$ cat src/rtl/fetch_unit.sv
// Instruction fetch stage: owns the PC, issues one-outstanding fetches over a
// req/ack handshake and presents instr/nextPC to decode, squashing on leaps.
module fetch_unit #(
   parameter logic [31:0] RESET_PC  = 32'h0000_0000,
   parameter logic [31:0] NOP_INSTR = 32'h0000_0000
) (
   input  logic        clk,
   input  logic        reset,
   input  logic        leap_in,
   input  logic [31:0] leapAddr_in,
   input  logic        stall_in,
   output logic        imem_req,
   output logic [31:0] imem_addr,
   input  logic        imem_ack,
   input  logic [31:0] imem_data,
   output logic [31:0] instr_out,
   output logic [31:0] nextPC_out,
   output logic        valid_out
);

   typedef enum logic [1:0] {
      BOOT  = 2'd0,
      FETCH = 2'd1,
      HOLD  = 2'd2
   } fetchState_t;

   fetchState_t stateR, stateN;
   logic [31:0] pcR, pcN;
   logic        reqR, reqN;
   logic [31:0] addrR, addrN;
   logic [31:0] instrR, instrN;
   logic [31:0] nextPcR, nextPcN;
   logic        validR, validN;
   logic        squashR, squashN;

   logic        ackS;
   logic        consumeS;
   logic [31:0] pcPlus4S;
   logic [31:0] leapPcS;

   assign ackS     = imem_ack & reqR;
   assign consumeS = validR & ~stall_in;
   assign pcPlus4S = pcR + 32'd4;
   assign leapPcS  = leapAddr_in & 32'hFFFF_FFFC;

   // Next-state and next-output logic for the fetch FSM.
   always_comb begin
      stateN  = stateR;
      pcN     = pcR;
      reqN    = reqR;
      addrN   = addrR;
      instrN  = instrR;
      nextPcN = nextPcR;
      validN  = validR;
      squashN = squashR;
      if (leap_in) begin
         pcN    = leapPcS;
         validN = 1'b0;
         instrN = NOP_INSTR;
         stateN = FETCH;
         // An unanswered request must be allowed to finish; its data is dropped.
         if (reqR && !ackS) begin
            squashN = 1'b1;
         end else begin
            squashN = 1'b0;
            reqN    = 1'b1;
            addrN   = leapPcS;
         end
      end else begin
         if (consumeS) begin
            validN = 1'b0;
            instrN = NOP_INSTR;
         end else begin
            validN = validR;
            instrN = instrR;
         end
         case (stateR)
            BOOT: begin
               reqN   = 1'b1;
               addrN  = pcR;
               stateN = FETCH;
            end
            FETCH: begin
               if (!ackS) begin
                  reqN = 1'b1;
               end else if (squashR) begin
                  squashN = 1'b0;
                  reqN    = 1'b1;
                  addrN   = pcR;
               end else if (!stall_in) begin
                  instrN  = imem_data;
                  nextPcN = pcPlus4S;
                  validN  = 1'b1;
                  pcN     = pcPlus4S;
                  reqN    = 1'b1;
                  addrN   = pcPlus4S;
               end else if (!validR) begin
                  instrN  = imem_data;
                  nextPcN = pcPlus4S;
                  validN  = 1'b1;
                  pcN     = pcPlus4S;
                  reqN    = 1'b0;
                  stateN  = HOLD;
               end else begin
                  // Decode still holds an unconsumed word: drop this one, refetch pc later.
                  reqN   = 1'b0;
                  stateN = HOLD;
               end
            end
            HOLD: begin
               if (!stall_in) begin
                  reqN   = 1'b1;
                  addrN  = pcR;
                  stateN = FETCH;
               end else begin
                  reqN = 1'b0;
               end
            end
            default: begin
               stateN  = BOOT;
               reqN    = 1'b0;
               squashN = 1'b0;
               validN  = 1'b0;
               instrN  = NOP_INSTR;
            end
         endcase
      end
   end

   // State and output registers.
   always_ff @(posedge clk or negedge reset) begin
      if (!reset) begin
         stateR  <= BOOT;
         pcR     <= RESET_PC;
         reqR    <= 1'b0;
         addrR   <= RESET_PC;
         instrR  <= NOP_INSTR;
         nextPcR <= RESET_PC;
         validR  <= 1'b0;
         squashR <= 1'b0;
      end else begin
         stateR  <= stateN;
         pcR     <= pcN;
         reqR    <= reqN;
         addrR   <= addrN;
         instrR  <= instrN;
         nextPcR <= nextPcN;
         validR  <= validN;
         squashR <= squashN;
      end
   end

   assign imem_req   = reqR;
   assign imem_addr  = addrR;
   assign instr_out  = instrR;
   assign nextPC_out = nextPcR;
   assign valid_out  = validR;

endmodule

$ cat config.mk
export PLATFORM = asap7
export DESIGN_NAME = fetch_unit
export DESIGN_NICKNAME = d
export VERILOG_FILES = /design/src/rtl/fetch_unit.sv
export SDC_FILE = /design/constraint.sdc
export NUM_CORES = 1
export LEC_CHECK = 0
export BUFFER_PORTS_ARGS = -buffer_cell BUFx4_ASAP7_75t_R
export CAP_MARGIN = 20
export CORE_MARGIN = 2
export CORE_UTILIZATION = 40
export CORNER = WC
export CTS_CLUSTER_DIAMETER = 20
export DETAILED_ROUTE_END_ITERATION = 16
export PLACE_DENSITY_LB_ADDON = 0.3
export SETUP_SLACK_MARGIN = 20.0
export SLEW_MARGIN = 15
export SYNTH_ARGS = -nofsm -noshare
export SYNTH_HDL_FRONTEND = slang
export SYNTH_SLANG_ARGS = --single-unit
export TNS_END_PERCENT = 20
$ cat constraint.sdc
# times in ps, capacitances in fF
create_clock -name clk -period 1200 [get_ports clk]
set_input_delay 240 -clock clk [delete_from_list [all_inputs] [get_ports clk]]
set_output_delay 240 -clock clk [all_outputs]
set_load 1 [all_outputs]
$ cat asap7_excerpts/config.mk
# From asap7/config.mk (excerpt)
# The design's config.mk overrides what is set with ?=.
export DONT_USE_CELLS          = *x1p*_ASAP7* *xp*_ASAP7*
export DONT_USE_CELLS          += SDF* ICG*
export IO_PLACER_H             ?= M4
export IO_PLACER_V             ?= M5
export PLACE_DENSITY ?= 0.60
export MIN_ROUTING_LAYER       ?= M2
export MIN_CLK_ROUTING_LAYER   ?= M4
export MAX_ROUTING_LAYER       ?= M7
$ cat asap7_excerpts/tech.lef
# From asap7/lef/asap7_tech_1x_201209.lef (excerpt)
LAYER M2
  TYPE ROUTING ;
  DIRECTION HORIZONTAL ;
  WIDTH 0.018 ;
  PITCH 0.045 0.036 ;
END M2
LAYER M3
  TYPE ROUTING ;
  DIRECTION VERTICAL ;
  PITCH 0.036 ;
  WIDTH 0.018 ;
END M3
LAYER M4
  TYPE ROUTING ;
  DIRECTION HORIZONTAL ;
  PITCH 0.048 ;
  WIDTH 0.024 ;
END M4
LAYER M5
  TYPE ROUTING ;
  DIRECTION VERTICAL ;
  PITCH 0.048 ;
  WIDTH 0.024 ;
END M5
LAYER M6
  TYPE ROUTING ;
  DIRECTION HORIZONTAL ;
  PITCH 0.064 ;
  WIDTH 0.032 ;
END M6
LAYER M7
  TYPE ROUTING ;
  DIRECTION VERTICAL ;
  PITCH 0.064 ;
  WIDTH 0.032 ;
  TYPE ROUTING ;
  DIRECTION VERTICAL ;
END M7
# From asap7/lef/asap7sc7p5t_28_R_1x_220121a.lef (excerpt)
SITE asap7sc7p5t
  CLASS CORE ;
  SIZE 0.054 BY 0.270 ;
END asap7sc7p5t
$ cat asap7_excerpts/setRC.tcl
# From asap7/setRC.tcl (excerpt)
# Resistance in kohm and capacitance in fF, per um of wire. Final timing uses extracted values instead.
set_layer_rc -layer M2 -resistance 4.62311E-02 -capacitance 1.84542E-01
set_layer_rc -layer M3 -resistance 3.63251E-02 -capacitance 1.53955E-01
set_layer_rc -layer M4 -resistance 2.03083E-02 -capacitance 1.89434E-01
set_layer_rc -layer M5 -resistance 1.93005E-02 -capacitance 1.71593E-01
set_layer_rc -layer M6 -resistance 1.18619E-02 -capacitance 1.76146E-01
set_layer_rc -layer M7 -resistance 1.25311E-02 -capacitance 1.47030E-01
set_wire_rc -signal -resistance 3.23151E-02 -capacitance 1.73323E-01
set_wire_rc -clock -resistance 5.13971E-02 -capacitance 1.44549E-01
$ cat asap7_excerpts/cells.lib
/* Excerpt of the cell library that the flow read, with its values unchanged. Cells: for some kinds
   of gate, the type with the most total area after synthesis. It also covers part of the worst
   setup path after synthesis. Some of that path's arcs have their delay table, with only the index
   points near the path's slews and loads. Where several tables fit an arc's edges, the slowest sets
   its delay; tables that set no delay on this path are left out. Further tables are examples, with
   their first few index points only. Units and nominal conditions, the same in each file, are given
   once. Other cells, attributes and tables are omitted. */
/* asap7/lib/NLDM/asap7sc7p5t_AO_RVT_SS_nldm_211120.lib.gz */
library (asap7sc7p5t_AO_RVT_SS_nldm_211120) {
  delay_model : table_lookup;
  capacitive_load_unit (1,ff);
  leakage_power_unit : "1pW";
  time_unit : "1ps";
  voltage_unit : "1V";
  nom_temperature : 100;
  nom_voltage : 0.63;
  operating_conditions (PVT_0P63V_100C) {
    process : 1;
    temperature : 100;
    voltage : 0.63;
  }
  lu_table_template (delay_template_7x7_x1) {
    variable_1 : input_net_transition;
    variable_2 : total_output_net_capacitance;
  }
  power_lut_template (power_template_7x7_x1) {
    variable_1 : input_transition_time;
    variable_2 : total_output_net_capacitance;
  }
  cell (AO21x1_ASAP7_75t_R) {
    area : 0.08748;
    leakage_power () {
      value : 1595.57;
    }
    pin (Y) {
      direction : output;
      function : "(A1 * A2) + (B)";
      max_capacitance : 46.08;
      internal_power () {
        related_pin : "B";
        when : "(!A1 * !A2)";
        rise_power (power_template_7x7_x1) {
          index_1 ("5, 10, 20");
          index_2 ("0.72, 1.44, 2.88");
          values ( \
            "0.0825674, 0.085276, 0.087346", \
            "0.0801757, 0.0829891, 0.0852547", \
            "0.0757783, 0.0782676, 0.0810863" \
          );
        }
      }
    }
    pin (A1) {
      direction : input;
      capacitance : 0.514506;
    }
    pin (A2) {
      direction : input;
      capacitance : 0.528252;
    }
    pin (B) {
      direction : input;
      capacitance : 0.529141;
    }
  }
  cell (AOI21x1_ASAP7_75t_R) {
    area : 0.11664;
    pin (Y) {
      direction : output;
      function : "(!A1 * !B) + (!A2 * !B)";
      max_capacitance : 23.04;
      timing () {
        related_pin : "B";
        timing_sense : negative_unate;
        timing_type : combinational;
        when : "(A1 * !A2)";
        cell_rise (delay_template_7x7_x1) {
          index_1 ("20, 40");
          index_2 ("0.36, 0.72, 1.44");
          values ( \
            "17.0664, 19.4792, 24.1901", \
            "21.4104, 24.5949, 30.3571" \
          );
        }
      }
    }
    pin (A1) {
      direction : input;
      capacitance : 1.02945;
    }
    pin (A2) {
      direction : input;
      capacitance : 0.885352;
    }
    pin (B) {
      direction : input;
      capacitance : 1.06635;
    }
  }
}
/* asap7/lib/NLDM/asap7sc7p5t_INVBUF_RVT_SS_nldm_220122.lib.gz */
library (asap7sc7p5t_INVBUF_RVT_SS_nldm_211120) {
  lu_table_template (delay_template_7x7_x1) {
    variable_1 : input_net_transition;
    variable_2 : total_output_net_capacitance;
  }
  cell (BUFx2_ASAP7_75t_R) {
    area : 0.0729;
    leakage_power () {
      value : 1885.9;
    }
    pin (Y) {
      direction : output;
      function : "A";
      max_capacitance : 92.16;
      timing () {
        related_pin : "A";
        timing_sense : positive_unate;
        timing_type : combinational;
        cell_fall (delay_template_7x7_x1) {
          index_1 ("20, 40");
          index_2 ("5.76, 11.52");
          values ( \
            "45.5072, 60.0092", \
            "52.5143, 66.8659" \
          );
        }
      }
    }
    pin (A) {
      direction : input;
      capacitance : 0.5065;
    }
  }
  cell (INVx1_ASAP7_75t_R) {
    area : 0.04374;
    leakage_power () {
      value : 707.158;
    }
    pin (Y) {
      direction : output;
      function : "!A";
      max_capacitance : 46.08;
      timing () {
        related_pin : "A";
        timing_sense : negative_unate;
        timing_type : combinational;
        cell_fall (delay_template_7x7_x1) {
          index_1 ("5, 10");
          index_2 ("2.88, 5.76, 11.52");
          values ( \
            "18.61, 32.5206, 60.4052", \
            "20.5114, 34.4091, 62.2385" \
          );
        }
      }
    }
    pin (A) {
      direction : input;
      capacitance : 0.578766;
    }
  }
}
/* asap7/lib/NLDM/asap7sc7p5t_OA_RVT_SS_nldm_211120.lib.gz */
library (asap7sc7p5t_OA_RVT_SS_nldm_211120) {
  lu_table_template (delay_template_7x7_x1) {
    variable_1 : input_net_transition;
    variable_2 : total_output_net_capacitance;
  }
  cell (OA211x2_ASAP7_75t_R) {
    area : 0.11664;
    pin (Y) {
      direction : output;
      function : "(A1 * B * C) + (A2 * B * C)";
      max_capacitance : 92.16;
      timing () {
        related_pin : "B";
        timing_sense : positive_unate;
        timing_type : combinational;
        when : "(A1 * A2 * C)";
        cell_fall (delay_template_7x7_x1) {
          index_1 ("20, 40, 80");
          index_2 ("1.44, 2.88");
          values ( \
            "57.5715, 63.7942", \
            "64.5959, 70.8144", \
            "79.7972, 85.8514" \
          );
        }
      }
    }
    pin (A1) {
      direction : input;
      capacitance : 0.452518;
    }
    pin (A2) {
      direction : input;
      capacitance : 0.481403;
    }
    pin (B) {
      direction : input;
      capacitance : 0.364942;
    }
    pin (C) {
      direction : input;
      capacitance : 0.375156;
    }
  }
  cell (OA33x2_ASAP7_75t_R) {
    area : 0.1458;
    pin (Y) {
      direction : output;
      function : "(A1 * B1) + (A1 * B2) + (A1 * B3) + (A2 * B1) + (A2 * B2) + (A2 * B3) + (A3 * B1) + (A3 * B2) + (A3 * B3)";
      max_capacitance : 92.16;
      timing () {
        related_pin : "B3";
        timing_sense : positive_unate;
        timing_type : combinational;
        when : "(A1 * !A2 * !A3 * !B1 * !B2)";
        cell_fall (delay_template_7x7_x1) {
          index_1 ("20, 40, 80");
          index_2 ("1.44, 2.88");
          values ( \
            "59.5156, 66.6483", \
            "64.6765, 71.7889", \
            "75.9655, 83.051" \
          );
        }
      }
    }
    pin (A1) {
      direction : input;
      capacitance : 0.47547;
    }
    pin (A2) {
      direction : input;
      capacitance : 0.447283;
    }
    pin (A3) {
      direction : input;
      capacitance : 0.509;
    }
    pin (B1) {
      direction : input;
      capacitance : 0.507334;
    }
    pin (B2) {
      direction : input;
      capacitance : 0.487607;
    }
    pin (B3) {
      direction : input;
      capacitance : 0.543279;
    }
  }
}
/* asap7/lib/NLDM/asap7sc7p5t_SEQ_RVT_SS_nldm_220123.lib */
library (asap7sc7p5t_SEQ_RVT_SS_nldm_220123) {
  power_lut_template (passive_power_template_7x1) {
    variable_1 : input_transition_time;
  }
  cell (DFFASRHQNx1_ASAP7_75t_R) {
    area : 0.37908;
    leakage_power () {
      value : 4004.39;
    }
    pin (QN) {
      direction : output;
      function : "IQN";
      max_capacitance : 46.08;
    }
    pin (CLK) {
      direction : input;
      capacitance : 0.433982;
      internal_power () {
        when : "(!D * !RESETN * !SETN * !QN)";
        rise_power (passive_power_template_7x1) {
          index_1 ("5, 10, 20");
          values ( \
            "0.212268, 0.210696, 0.208206" \
          );
        }
      }
    }
    pin (D) {
      direction : input;
      capacitance : 0.527811;
    }
    pin (RESETN) {
      direction : input;
      capacitance : 0.704025;
    }
    pin (SETN) {
      direction : input;
      capacitance : 1.02641;
    }
    ff (IQN,IQNN) {
      clear : "!SETN";
      clocked_on : "CLK";
      next_state : "!D";
      preset : "!RESETN";
    }
  }
}
/* asap7/lib/NLDM/asap7sc7p5t_SIMPLE_RVT_SS_nldm_211120.lib.gz */
library (asap7sc7p5t_SIMPLE_RVT_SS_nldm_211120) {
  cell (AND2x2_ASAP7_75t_R) {
    area : 0.08748;
    leakage_power () {
      value : 2258.46;
    }
    pin (Y) {
      direction : output;
      function : "(A * B)";
      max_capacitance : 92.16;
    }
    pin (A) {
      direction : input;
      capacitance : 0.447496;
    }
    pin (B) {
      direction : input;
      capacitance : 0.490388;
    }
  }
}
The excerpt's cells in the synthesized netlist

Cells by type:

| library cell     | number | area (µm²) |
|---|---|---|
| DFFASRHQNx1      | 128    | 48.522 |
| AO21x1           | 97     | 8.486 |
| INVx1            | 132    | 5.774 |
| AND2x2           | 65     | 5.686 |
| BUFx2            | 65     | 4.738 |
| AOI21x1          | 16     | 1.866 |
| OA211x2          | 13     | 1.516 |
| OA33x2           | 2      | 0.292 |
| other types (31) | 313    | 36.202 |
| total            | 831    | 113.082 |

Slew, load and delay along the worst setup path after synthesis

OpenSTA, ideal clock, no wires.

Path type: in2reg
Input arrival: 240.0 ps

Arcs:

| library cell | arc     | transitions  | input transition (ps) | fanout | output load (fF) | arc delay (ps) |
|---|---|---|---|---|---|---|
| INVx1        | A to Y  | rise to fall | 0.0                   | 7      | 3.17             | 18.1 |
| OA211x2      | C to Y  | fall to fall | 33.8                  | 2      | 1.05             | 63.7 |
| OA33x2       | B3 to Y | fall to fall | 22.5                  | 3      | 1.52             | 60.6 |
| BUFx2        | A to Y  | fall to fall | 27.3                  | 10     | 7.60             | 52.7 |
| OA211x2      | B to Y  | fall to fall | 44.4                  | 1      | 1.06             | 64.7 |
| AOI21x1      | B to Y  | fall to rise | 22.6                  | 1      | 0.53             | 18.8 |

Arrival: 518.5 ps
Data required time: 1162.5 ps
Slack: 644.0 ps

==> summary.txt <==
STA
  • Final hold vios: 0
  • Rel. slew slack: 0.225
  • Final setup margin: 426 ps
  • RSZ-0062 raised after global routing: no
  • Period utilization: 0.645
  • Setup TNS: 0 ps
  • Min cycle time layout: 774 ps
  • Slew @ Worst Pin: 248 ps
  • Max Slew Vio Count: 0
  • Final setup viols: 0
  • Clock skew: 8.55 ps
  • FMAX: 1.29 GHz

Power
  • Comb pwr share: 0.405
  • Clock power frac: 0.254
  • Overall power: 0.405 mW
  • Worst vdd ir: 0.000836 V
  • Sw frac: 0.308
  • Static leakage: 1430 nW
  • Net Sw Power: 0.125 mW
  • PwrDens: 2900 mW/mm^2
  • P_int: 0.279 mW
  • Flop pwr share: 0.341

Worst setup path
  • Worst Setup SP: leap_in
  • Top delay family on crit path: buffers and inverters
  • Critical-path cell list: BUFx4, INVx2, OA211x2, OA33x2, BUFx2, NAND2x1, OA22x2, OA21x2
  • Reg2Reg Launch Point: valid_out$_DFF_PN0_
  • Crit start category: primary input
  • CP Class: primary input to register
  • Worst setup EP type: register
  • Crit-path max cell delay: 106 ps
  • Crit-path slowest cell: OA33x2
  • Worst EP arrival: 855 ps
  • Crit path required time: 1281 ps
  • WP buf/inv: 3
  • Max FO, Critical Path: 58

Yosys
  • Synth Flop Type: DFFASRHQNx1
  • Synthesis Warnings: 1
  • Post-synthesis cell area: 113 um^2
  • Register area share after synthesis: 0.429
  • Top cells by area, synth: DFFASRHQNx1, AO21x1, INVx1, AND2x2, BUFx2
  • Post-synth top area cell: DFFASRHQNx1
  • Mapped Avg Cell Area: 0.136 um^2
  • Netlist cell types: 39
  • Cells after Synth: 831
  • Async set-reset flop share out of synthesis: 1.00
  • Yosys reg bits: 128
  • Area share of the largest cell type after synthesis: 0.429

Routing
  • DR WL/cell: 2.38 um
  • DRC Markers: 0
  • DRT Wirelength: 2900 um
  • Routed via count: 8,860
  • ANT nets after route: 0
  • DRT Pass-1 Iters: 4
  • DRT iter0 DRCs: 295
  • Via density per instance: 7.28

Worst hold path
  • HP Class: register to register
  • Worst Hold Launch: imem_addr[10]$_DFFE_PN0P_

Finish
  • Area grow syn2layout: 23.4%
  • Antenna cells: 0
  • Layout cell share with drive strength beyond 1: 0.371
  • Final net count: 1,152
  • Post-layout util: 0.506

Global routing
  • Largest net degree at the start of global routing: 80
  • Global route overflow: 0
  • Vias in the first global route: 7,842
  • First-pass GRT wire length: 4420 um
  • Gr usage total: 0.0797

Clock network
  • CTS tree: done
  • Root Buffer: BUFx4
  • CTS max path bufs: 2
  • TritonCTS buffer count: 17
  • Post-cts resize count: 0
  • Clk Latency, worst-skew pair: 124 ps
  • H-tree levels: 4
  • Clk sinks: 128
  • Post-CTS Setup Bufs: 0
  • Clock transition at path regs: 21 ps
  • Hold-fix buffers at CTS: 0

Placement
  • Buffers on Ports: 162
  • RePlAce Congestion: 0.549
  • Worst slack, placed: 316 ps
  • Post-DP HPWL: 2040 um

Outcome
  • Status: finished, final reports clean

Die
  • Starting Density: 0.410
  • Core area: 276 um^2
  • Rows: 61
  • Die width: 20.8 um
  • Die height: 20.8 um
  • Die area: 433 um^2
  • I/O pins: 167

Flow run
  • Max_cap viols: 0
==> synthesized netlist by cell type (all sizes together), types with 22 or more instances <==
cell	n
AO32	34
AO21	97
AO22	32
BUF	69
OA21	44
INV	132
OR2	29
AND2	65
DFFASRHQN	128
XNOR2	22
OR3	27
NOR2	22
==> power by group through the flow <==
stage / logic [mW] / clock network (mW) / registers [mW]
3_5_place_dp: 0.166 / 0 / 0.140
6_report: 0.164 / 0.103 / 0.138
2_1_floorplan: 0.108 / 0 / 0.137
3_3_place_gp: 0.165 / 0 / 0.140
5_1_grt: 0.174 / 0.108 / 0.140
4_1_cts: 0.167 / 0.104 / 0.138
==> state kept, by name, indices dropped and copies added, names as in the netlist <==
name	cells
stateR	2
imem_addr	31
pcR	30
nextPC_out	30
squashR	1
instr_out	32
imem_req	1
valid_out	1
==> cells in the final DEF, fill, tap and decap left out, types with 11 or more instances in the layout <==
cell	count
NOR2x1	22
OR3x1	26
AO21x1	97
NAND2x1	19
XNOR2x2	21
AO221x1	11
BUFx4	162
OR2x2	27
INVx1	131
BUFx2	16
OA21x2	44
AND2x2	65
AO32x1	34
AO22x1	32
BUFx10	18
AOI21x1	16
TIEHIx1	128
DFFASRHQNx1	128
OA211x2	13
OAI21x1	12
==> kinds of logic after synthesis <==
logic type | synth area share
other cells | 0.000774
simple gates | 0.149
flops | 0.429
xor+xnor | 0.0370
buf+inv | 0.0979
compound gates | 0.286
==> through the flow <==
step / area (um^2) / cells / hold slack [ps]
2_1_floorplan: 119 / 959 / 80.3
3_3_place_gp: 134 / 1186 / 83.8
3_5_place_dp: 134 / 1186 / 84.1
4_1_cts: 140 / 1217 / 84.0
5_1_grt: 140 / 1217 / 87.1
6_report: 140 / 1217 / 84.1
==> layout make-up <==
class	instances	area (um^2)
Clock buffer	28	4.84
Clock inverter	3	0.233
Fill cell	1494	136
Inverter	132	5.79
Multi-Input combinational cell	500	53.4
Sequential cell	128	48.5
Tap cell	122	3.56
Tie cell	130	5.69
Timing Repair Buffer	174	17.5
==> routing by layer <==
| metal | wire length (um) | vias to the layer above | GRT usage |
|---|---|---|---|
| M3 | 1340 | 620 | 0.150 |
| M1 | - | 3230 | - |
| M4 | 369 | 109 | 0.0404 |
| M5 | 129 | 2 | 0.0254 |
| M2 | 1060 | 4899 | 0.177 |
| M7 | 0 | - | 0 |
| M6 | 0 | 0 | 0 |
==> final timing paths <==
check	cells after the start	endpoint	slack, ps
max in group asynchronous	2	pcR[12]$_DFFE_PN0P_	863
setup / recovery	8	imem_addr[31]$_DFFE_PN0P_	426
hold / removal	1	imem_addr[10]$_DFFE_PN0P_	84
setup reg to reg	7	pcR[5]$_DFFE_PN0P_	520
hold reg to reg	1	imem_addr[10]$_DFFE_PN0P_	84
min in group asynchronous	1	instr_out[7]$_DFF_PN0_	133
(Power assumes the default switching activity.)
